--- src/rtl/ext_unit_if.sv ---
// Decode-stage immediate-extender bus: raw immediate and op select in, extended values out.
interface ext_unit_if;
    logic [15:0] in;
    logic [1:0]  EXTOp;
    logic        en;
    logic [31:0] out;
    logic [31:0] out_q;
    logic        out_valid;

    modport master (
        output in,
        output EXTOp,
        output en,
        input  out,
        input  out_q,
        input  out_valid
    );

    modport slave (
        input  in,
        input  EXTOp,
        input  en,
        output out,
        output out_q,
        output out_valid
    );
endinterface

--- src/rtl/ext_unit.sv ---
// MIPS immediate extender: zero/sign/LUI/branch-offset widening of a 16-bit immediate,
// with a combinational result for decode and an enabled, valid-flagged copy for ID/EX.
module ext_unit #(
    parameter int IN_W  = 16,
    parameter int OUT_W = 32
) (
    input  logic        clk,
    input  logic        rst_n,
    ext_unit_if.slave   bus
);

    localparam logic [1:0] EXT_OP_ZERO = 2'b00;
    localparam logic [1:0] EXT_OP_SIGN = 2'b01;
    localparam logic [1:0] EXT_OP_LUI  = 2'b10;
    localparam logic [1:0] EXT_OP_BR   = 2'b11;

    // Encoding is shared with the control unit, so the code values must not change.
    function automatic logic [OUT_W-1:0] f_extend(
        input logic [IN_W-1:0] imm,
        input logic [1:0]      op
    );
        logic [OUT_W-1:0] res;
        case (op)
            EXT_OP_ZERO: res = {16'h0000, imm};
            EXT_OP_SIGN: res = {{16{imm[IN_W-1]}}, imm};
            EXT_OP_LUI:  res = {imm, 16'h0000};
            EXT_OP_BR:   res = {{14{imm[IN_W-1]}}, imm, 2'b00};
            default:     res = {OUT_W{1'b0}};
        endcase
        return res;
    endfunction

    logic [OUT_W-1:0] w_ext;
    logic [OUT_W-1:0] r_out_q;
    logic             r_out_valid;

    // Same-cycle extension for decode; independent of clock and reset.
    always_comb begin
        w_ext = f_extend(bus.in, bus.EXTOp);
    end

    // ID/EX capture: reset dominates en, otherwise load on en and hold on !en.
    always_ff @(posedge clk or negedge rst_n) begin
        if (!rst_n) begin
            r_out_q     <= 32'h0000_0000;
            r_out_valid <= 1'b0;
        end else if (bus.en) begin
            r_out_q     <= w_ext;
            r_out_valid <= 1'b1;
        end else begin
            r_out_q     <= r_out_q;
            r_out_valid <= r_out_valid;
        end
    end

    assign bus.out       = w_ext;
    assign bus.out_q     = r_out_q;
    assign bus.out_valid = r_out_valid;

endmodule

--- src/flat_wrapper.sv ---
// flat-port wrapper written by rule: the top's interface ports become plain ports
module ext_unit_flat 
#(
    parameter int IN_W  = 16,
    parameter int OUT_W = 32
)
  (clk, rst_n, bus_in, bus_EXTOp, bus_en, bus_out, bus_out_q, bus_out_valid);
  ext_unit_if bus_i ();
  input  logic clk;
  input  logic rst_n;
  input wire logic [$bits(bus_i.in)-1:0] bus_in;
  input wire logic [$bits(bus_i.EXTOp)-1:0] bus_EXTOp;
  input wire logic [$bits(bus_i.en)-1:0] bus_en;
  output wire logic [$bits(bus_i.out)-1:0] bus_out;
  output wire logic [$bits(bus_i.out_q)-1:0] bus_out_q;
  output wire logic [$bits(bus_i.out_valid)-1:0] bus_out_valid;
  assign bus_i.in = bus_in;
  assign bus_i.EXTOp = bus_EXTOp;
  assign bus_i.en = bus_en;
  assign bus_out = bus_i.out;
  assign bus_out_q = bus_i.out_q;
  assign bus_out_valid = bus_i.out_valid;
  ext_unit #(.IN_W(IN_W), .OUT_W(OUT_W)) u_core (.clk(clk), .rst_n(rst_n), .bus(bus_i));
endmodule
--- config.mk ---
export PLATFORM = ihp-sg13g2
export DESIGN_NAME = ext_unit_flat
export DESIGN_NICKNAME = d
export VERILOG_FILES = /design/src/rtl/ext_unit_if.sv /design/src/rtl/ext_unit.sv /design/src/flat_wrapper.sv
export SDC_FILE = /design/constraint.sdc
export NUM_CORES = 1
export LEC_CHECK = 0
export BUFFER_PORTS_ARGS = -buffer_cell sg13g2_buf_2
export CORE_AREA = 20 20 89 126
export DETAILED_ROUTE_END_ITERATION = 10
export DIE_AREA = 0 0 109 146
export GPL_ROUTABILITY_DRIVEN = 0
export PLACE_DENSITY = 0.76
export SLEW_MARGIN = 0
export SYNTH_ARGS = -nofsm -noshare
export SYNTH_HDL_FRONTEND = slang
export SYNTH_SLANG_ARGS = --single-unit
--- constraint.sdc ---
create_clock -name clk -period 0.8 [get_ports clk]
set_input_delay 0.12 -clock clk [delete_from_list [all_inputs] [get_ports clk]]
set_output_delay 0.12 -clock clk [all_outputs]
set_load 0.1 [all_outputs]
==> results of run 1 <==
final timing paths:
kind                                      start                   end  slack [ns]
hold reg to reg            u_core.bus.out_valid  u_core.bus.out_valid        0.31
setup reg to reg            u_core.bus.out_q[1]   u_core.bus.out_q[1]        0.36
hold / removal                            rst_n  u_core.bus.out_q[15]        0.14
min in group clk                         bus_en  u_core.bus.out_q[24]        0.18
setup / recovery                   bus_EXTOp[1]           bus_out[20]      -0.006
max in group asynchronous                 rst_n   u_core.bus.out_q[1]        0.45
timing repair:
item	in CTS	in global routing
setup endpoints to repair	24	43
resized for setup	12	26
setup buffers	5	8
pin swaps	4	12
Yosys cell counts:
master / number / area, um^2
buf_4: 1 / 14.52
or2_1: 1 / 9.072
a21o_2: 10 / 145.2
nor2_1: 1 / 7.258
mux2_1: 34 / 616.9
a21o_1: 18 / 228.6
buf_1: 1 / 7.258
buf_8: 3 / 70.76
dfrbpq_1: 33 / 1617
nor2b_2: 1 / 12.70
buf_2: 6 / 54.43
nor2b_1: 17 / 154.2
and2_1: 2 / 18.14
kinds of logic (layout without fill, tap and decap cells):
family / after synthesis / after routing / share of synthesized area [%]
AO/OA/AOI/OAI: 28 / 28 / 12.65
multiplexers: 34 / 34 / 20.87
flip-flops: 33 / 33 / 54.70
AND/OR/NAND/NOR: 22 / 22 / 6.814
buffers and inverters: 11 / 137 / 4.972
metal layers:
layer | global-route usage (%) | wire [um] | up-vias | part of all wire, %
Metal5 | 0 | 0 | - | 0
Metal2 | 20.82 | 5299 | 704 | 60
Metal4 | 0 | 168 | 0 | 1.9
Metal1 | - | - | 723 | -
Metal3 | 10.18 | 3371 | 34 | 38
state kept, by name, summed over array words and instances, names as in the netlist:
name                  count
u_core.bus.out_q         32
u_core.bus.out_valid      1
per-stage QoR:
| stage | worst slack [ns] | util [%] |
|---|---|---|
| 2_1_floorplan | -0.1258 | - |
| 3_3_place_gp | -0.02257 | 71.82 |
| 3_5_place_dp | -0.05019 | 71.82 |
| 4_1_cts | -0.01261 | 76.17 |
| 5_1_grt | -0.03748 | 79.49 |
| 6_report | -0.006138 | 79.49 |
worst max-delay path: stages:
cell and delay, ns:
buf_16 0.05, nor2b_2 0.15, buf_2 0.13, a21o_2 0.14, buf_16 0.10
report_power, final:
part           internal, mW  total [mW]  switching [mW]
combinational         0.868        2.23            1.37
sequential             2.43        2.50          0.0691
clock                 0.438       0.867           0.429
cell type report:
cell class / instances / area, um^2
repair buffers: 121 / 2542
flip-flops and latches: 33 / 1617
fillers: 215 / 1437
multi-input cells: 84 / 1241
clock buffers: 9 / 130.6
clock inverters: 7 / 38.10
==> flow_summary_export.csv, run 1 <==
group,metric,value,unit
floorplan,tap-cell-count,0,
outcome,violations,"setup timing",
floorplan,rows,27,
sta,setup_viol,4,
drt,ant_nets,0,
global_route,first_global_vias,1465,
cts,clk_pin_slew_worst_paths,0.04,ns
sta,rsz0062_at_grt,"yes",
job,cap_violations,0,
floorplan,ios,86,
drt,drt-wirelength-per-cell,34.80,um
critical_path,worst-path-max-fanout,5,
cts,insertion_delay,0.22,ns
outcome,status,"finished with violations",
final_layout,syn2layout_area_growth,88.40,%
synth,ys_seq_elements,33,
synth,synth_area,2956,um^2
cts,clock-sinks,33,
sta,timing.setup.tns,-0.01505,ns
hold_path,min_path_type,"in2async",
drt,wirelength,8839,um
final_layout,layout_common_cells,"buf_2, buf_4, buf_16",
cts,htree_levels,3,
floorplan,die_area,15910,um^2
cts,cts_root_buf,"buf_4",
sta,layout_setup_ws,-0.006138,ns
synth,synth_nets,149,
cts,hold_buffers,0,
synth,synth_cell_types,13,
synth,yosys_warnings,1,
sta,worst_pin_slew,0.2408,ns
floorplan,die_x,109,um
cts,cts_max_path_buffers,2,
placed_design,place_area,5031,um^2
final_layout,postLayoutCellArea,5568,um^2
placed_design,port_buffers,85,
pwr,p_leak,180.6,nW
critical_path,worstSetupPathType,"in2out",
cts,cts_tree,"done",
critical_path,cp-end-kind,"output pin",
final_layout,mostFrequentLayoutCell,"buf_2",
final_layout,nets,270,
sta,fmax,1240,MHz
sta,drv_fanout,0,
drt,vias,1461,
global_route,grt_max_degree,9,
placed_design,hpwlAfterDp,6657,um
drt,drc,0,
final_layout,diodes,0,
global_route,grt_pass1_wl,11850,um
sta,post-route-min-period,0.8061,ns
synth,syn_area_per_cell,23.09,um^2
floorplan,start_util,42.19,%
drt,vias_per_cell,5.752,
sta,fin_worst_hold_slack,0.1388,ns
drt,first_pass_iters,4,
critical_path,crit_required,0.68,ns
drt,dr.first_iter.drc_count,112,
global_route,antenna_found_initial,0,
sta,drv_slew,0,
sta,fin_crit_sh,100.8,%
critical_path,reg2regPathDepth,1,
critical_path,arrival,0.69,ns
sta,relSlewSlack,90.40,%
global_route,grt_util_all_layers,7.387,%
placed_design,dp_cells,225,
sta,hold_viol_final,0,
pwr,peakVddDrop,9024,uV
critical_path,worst_setup_path_start_kind,"primary input",
synth,synth-seq-area-share,54.70,%
pwr,power_density,1005,nW/um^2
pwr,power.total,5.599,mW
sta,skew,0,ns
cts,cts_buffers,9,
global_route,overflow,0,
final_layout,drive_gt1_share,57.87,%
final_layout,finalNonFillerCells,254,
synth,syn_inst,128,
floorplan,core-area,7005,um^2
floorplan,dieHeight,146,um
(Power assumes the default switching activity.)
==> run 2: changes to the inputs <==
- PLACE_DENSITY: 0.76 -> 0.8
==> run 2 against run 1 <==
Compared with the run above:
- clock-buffer cell count stayed put
- combinational power is 2% lower
- hold slack better by 0.012 ns
- clock power hardly changed
- the flow still finishes with violations (setup timing)
- via count is 5.0% lower
- final cell count is 2.0% lower
- sequential power hardly changed
- design area is 2.3% lower
==> flow_summary_export.csv, run 2 (synthesized netlist as in run 1, its figures left out) <==
group,metric,value,unit
critical_path,worst_setup_path_start_kind,"primary input",
placed_design,port_buffers,85,
hold_path,min_path_type,"in2async",
critical_path,worst-path-max-fanout,5,
sta,layout_setup_ws,-0.005286,ns
critical_path,slowest_stage,"nor2b_2",
outcome,status,"finished with violations",
critical_path,crit_cells,5,
pwr,p_leak,178.7,nW
outcome,violations,"setup timing",
sta,relSlewSlack,90.90,%
critical_path,cp_common_cell,"buf_16",
floorplan,die_x,109,um
cts,cts_tree,"done",
sta,fin_worst_hold_slack,0.1509,ns
final_layout,drive_gt1_share,58.63,%
final_layout,postLayoutCellArea,5438,um^2
cts,htree_levels,3,
pwr,power_density,1020,nW/um^2
drt,vias_per_cell,5.574,
job,cap_violations,0,
sta,hold_viol_final,0,
floorplan,dieHeight,146,um
global_route,overflow,0,
pwr,power.total,5.545,mW
sta,worst_pin_slew,0.2283,ns
sta,fin_crit_sh,100.7,%
drt,first_pass_iters,4,
cts,insertion_delay,0.22,ns
final_layout,layout_common_cells,"buf_2, mux2_1, buf_16, dfrbpq_1, a21o_2",
critical_path,reg2reg_slack,0.36,ns
critical_path,worstSetupPathType,"in2out",
global_route,grt_pass1_wl,12290,um
placed_design,hpwlAfterDp,6846,um
cts,cts_root_buf,"buf_4",
global_route,antenna_found_initial,0,
critical_path,r2r-start,"u_core.bus.out_q[11]",
critical_path,reg2regPathDepth,1,
drt,dr.first_iter.drc_count,94,
critical_path,crit_required,0.68,ns
sta,drv_slew,0,
sta,skew,0,ns
final_layout,largest_reg_flops,32,
drt,dr_wl_metal4,96,um
sta,rsz0062_at_grt,"yes",
floorplan,ios,86,
sta,fmax,1242,MHz
placed_design,place_area,5069,um^2
global_route,grt_util_all_layers,7.594,%
drt,vias,1388,
floorplan,start_util,42.19,%
sta,drv_fanout,0,
final_layout,syn2layout_area_growth,83.98,%
critical_path,arrival,0.69,ns
drt,wirelength,8412,um
cts,cts_buffers,9,
final_layout,diodes,0,
critical_path,cp.buffers_inverters,3,
sta,post-route-min-period,0.8053,ns
floorplan,tap-cell-count,0,
sta,timing.setup.tns,-0.006198,ns
drt,wl_metal2,5175,um
cts,hold_buffers,0,
final_layout,nets,265,
drt,drt-wirelength-per-cell,33.78,um
cts,clock-sinks,33,
global_route,first_global_vias,1498,
critical_path,crit_start,"bus_EXTOp[1]",
drt,wl_metal3,3140,um
drt,drc,0,
critical_path,crit_chain,"buf_16 -> nor2b_2 -> buf_2 -> a21o_2 -> buf_16",
critical_path,slowest_delay,0.14,ns
floorplan,die_area,15910,um^2
floorplan,core-area,7005,um^2
floorplan,rows,27,
sta,setup_viol,2,
pwr,peakVddDrop,5892,uV
cts,cts_max_path_buffers,2,
global_route,grt_max_degree,9,
cts,clk_pin_slew_worst_paths,0.04,ns
final_layout,mostFrequentLayoutCell,"buf_2",
drt,ant_nets,0,
critical_path,critPathCapture,"bus_out[22]",
critical_path,timing.rr.end,"u_core.bus.out_q[11]",
critical_path,cp_top_family,"buffers and inverters",
critical_path,cp-end-kind,"output pin",
==> run 2: worst min path at each step <==
stage	end	start	depth (start not counted)	slack, ns
after floorplan	u_core.bus.out_q[0]	rst_n	0	0.22
after global placement	u_core.bus.out_valid	u_core.bus.out_valid	1	0.29
after detailed placement	u_core.bus.out_valid	u_core.bus.out_valid	1	0.30
after CTS	u_core.bus.out_q[1]	rst_n	1	0.14
after global routing	u_core.bus.out_q[1]	rst_n	1	0.14
final	u_core.bus.out_q[1]	rst_n	1	0.15
==> run 2: stage by stage <==
step / cells / setup slack, ns / utilization (%)
2_1_floorplan: 128 / -0.1258 / -
3_3_place_gp: 227 / -0.01393 / 72.36
3_5_place_dp: 227 / -0.04288 / 72.36
4_1_cts: 246 / -0.01153 / 76.35
5_1_grt: 249 / -0.03961 / 77.62
6_report: 249 / -0.005286 / 77.62
==> run 2: layout make-up <==
class                           instances  area, um^2
Timing Repair Buffer                  116        2411
Clock inverter                          7       38.10
Sequential cell                        33        1617
Multi-Input combinational cell         84        1241
Fill cell                             250        1568
Clock buffer                            9       130.6
==> run 2: routing by layer <==
metal   share of wire (%)  GRT usage (%)  vias up
Metal1                  -              -      713
Metal2                 62          22.07      658
Metal3                 37          9.978       17
Metal4                1.1              0        0
Metal5                  0              0        -
==> run 2: power breakdown <==
part	switching [mW]	internal, mW	total, mW
logic	1.36	0.829	2.19
registers	0.0637	2.43	2.49
clock network	0.429	0.438	0.867
total	1.85	3.70	5.55
==> run 2: repair_timing <==
item / in CTS / in global routing
resized for setup: 9 / 13
cloned: 0 / 0
setup endpoints to repair: 27 / 28
hold endpoints to repair: 0 / 0
pin swaps: 3 / 4
setup buffers: 3 / 3
==> run 3: changes to the inputs <==
- CELL_PAD_IN_SITES_DETAIL_PLACEMENT: default -> 1
- CELL_PAD_IN_SITES_GLOBAL_PLACEMENT: default -> 1
- CORE_AREA: 20 20 89 126 -> 20 20 92 130
- DIE_AREA: 0 0 109 146 -> 0 0 112 150
- PLACE_DENSITY: 0.8 -> 0.87
- clock period: 0.8 -> 0.98 ns (I/O delays scaled with it)
==> run 3 against run 2 <==
Compared with the run above:
- sequential share of layout area rose by 1.8 points
- critical path type unchanged
- non-clock buffer count fell by 11
- clock-buffer cell count did not move
- design area fell by 5.6%
- the run now ends clean
- first-iteration DRC count fell by 12%
- routed wire length rose by 13%
- hold slack improved by 0.025 ns
==> flow_summary_export.csv, run 3 (synthesized netlist as in run 1, its figures left out) <==
group,metric,value,unit
global_route,grt_util_all_layers,8.124,%
sta,skew,0,ns
sta,fin_crit_sh,98.55,%
critical_path,cp_top_family,"buffers and inverters",
critical_path,slowest_delay,0.16,ns
hold_path,min_path_type,"in2async",
drt,ant_nets,0,
sta,fmax,1035,MHz
placed_design,place_area,4935,um^2
critical_path,worstSetupPathType,"in2out",
critical_path,cp.buffers_inverters,3,
placed_design,hpwlAfterDp,7501,um
sta,setup_viol,0,
final_layout,diodes,0,
sta,drv_fanout,0,
sta,worst_pin_slew,0.2249,ns
final_layout,multiInputGateArea,1232,um^2
cts,cts_max_path_buffers,2,
global_route,grt_pass1_wl,13810,um
critical_path,crit_chain,"buf_2 -> nor2b_2 -> buf_4 -> a21o_2 -> buf_16",
critical_path,crit_required,0.83,ns
final_layout,regArea,1617,um^2
sta,layout_setup_ws,0.01423,ns
pwr,peakVddDrop,7548,uV
critical_path,r2r-start,"u_core.bus.out_q[23]",
drt,wirelength,9534,um
critical_path,crit_start,"bus_EXTOp[1]",
global_route,overflow,0,
sta,relSlewSlack,91.03,%
pwr,p_leak,200.2,nW
cts,htree_levels,3,
critical_path,worst-path-max-fanout,8,
cts,cts_root_buf,"buf_4",
placed_design,port_buffers,85,
final_layout,utilization,67.83,%
drt,vias_per_cell,6.092,
critical_path,slowest_stage,"nor2b_2",
final_layout,mostFrequentLayoutCell,"buf_2",
critical_path,cp-end-kind,"output pin",
sta,fin_worst_hold_slack,0.1758,ns
floorplan,tap-cell-count,0,
cts,insertion_delay,0.22,ns
cts,cts_tree,"done",
final_layout,drive_gt1_share,57.14,%
final_layout,layout_common_cells,"buf_2, mux2_1, dfrbpq_1",
floorplan,die_area,16800,um^2
drt,first_pass_iters,4,
final_layout,postLayoutCellArea,5135,um^2
final_layout,syn2layout_area_growth,73.73,%
sta,post-route-min-period,0.9658,ns
cts,clock-sinks,33,
critical_path,arrival,0.82,ns
final_layout,nets,254,
floorplan,start_util,39.05,%
final_layout,fillers,399,
floorplan,rows,28,
global_route,grt_max_degree,9,
global_route,antenna_found_initial,0,
drt,drc,0,
cts,cts_buffers,9,
final_layout,largest_reg_flops,32,
floorplan,dieHeight,150,um
critical_path,timing.rr.end,"u_core.bus.out_q[23]",
placed_design,preCtsSetupSlack,0.007859,ns
drt,drt-wirelength-per-cell,40.06,um
global_route,first_global_vias,1611,
floorplan,die_x,112,um
critical_path,worst_setup_path_start_kind,"primary input",
cts,clk_pin_slew_worst_paths,0.04,ns
floorplan,ios,86,
critical_path,reg2reg_slack,0.53,ns
cts,hold_buffers,0,
sta,rsz0062_at_grt,"yes",
drt,vias,1450,
sta,hold_viol_final,0,
job,cap_violations,0,
critical_path,reg2regPathDepth,1,
floorplan,core-area,7570,um^2
sta,drv_slew,0,
outcome,status,"finished, final reports clean",
pwr,power_density,870.7,nW/um^2
drt,dr.first_iter.drc_count,83,
## run 3: cell count changes in the layout (fill, tap and decap cells not counted), sizes merged
cell  change
buf      -11
## run 3: how the worst max path moves through the flow
stage,depth (start not counted),to,slack (ns)
finish,5,bus_out[24],0.01
global route,5,bus_out[26],-0.01
CTS,5,bus_out[16],0.006
detailed placement,5,bus_out[2],0.008
global placement,5,bus_out[2],0.06
floorplan,4,u_core.bus.out_q[0],-0.33
## run 3: repair_timing
action,4_1_cts,5_1_grt
endpoints found under the setup margin,17,15
gates resized for setup,3,4
setup buffers,1,0
## run 3: power by group
part	internal (mW)	switching [mW]	total [mW]
combinational	0.611	1.11	1.73
sequential	1.98	0.0551	2.04
clock	0.358	0.350	0.708
total	2.95	1.52	4.47
## run 3: through the flow
step | setup TNS [ns] | power (mW) | cells
after global routing | -0.04697 | 4.584 | 238
after CTS | 0 | 4.493 | 238
after global placement | 0 | 3.739 | 221
after detailed placement | 0 | 3.772 | 221
after floorplan | -0.9464 | 3.114 | 128
final | 0 | 4.471 | 238
## run 3: area by class of cell
class                           instances  share of cell area [%]
Clock inverter                          7                  0.7420
Multi-Input combinational cell         84                   23.99
Clock buffer                            9                   2.544
Timing Repair Buffer                  105                   41.24
Sequential cell                        33                   31.48
## run 3: metal layers
layer	vias to the layer above	routed length [um]	part of all wire [%]	global-route usage [%]
Metal5	-	0	0	0
Metal2	734	5499	58	21.58
Metal1	688	-	-	-
Metal3	28	3852	40	11.87
Metal4	0	182	1.9	0.4416
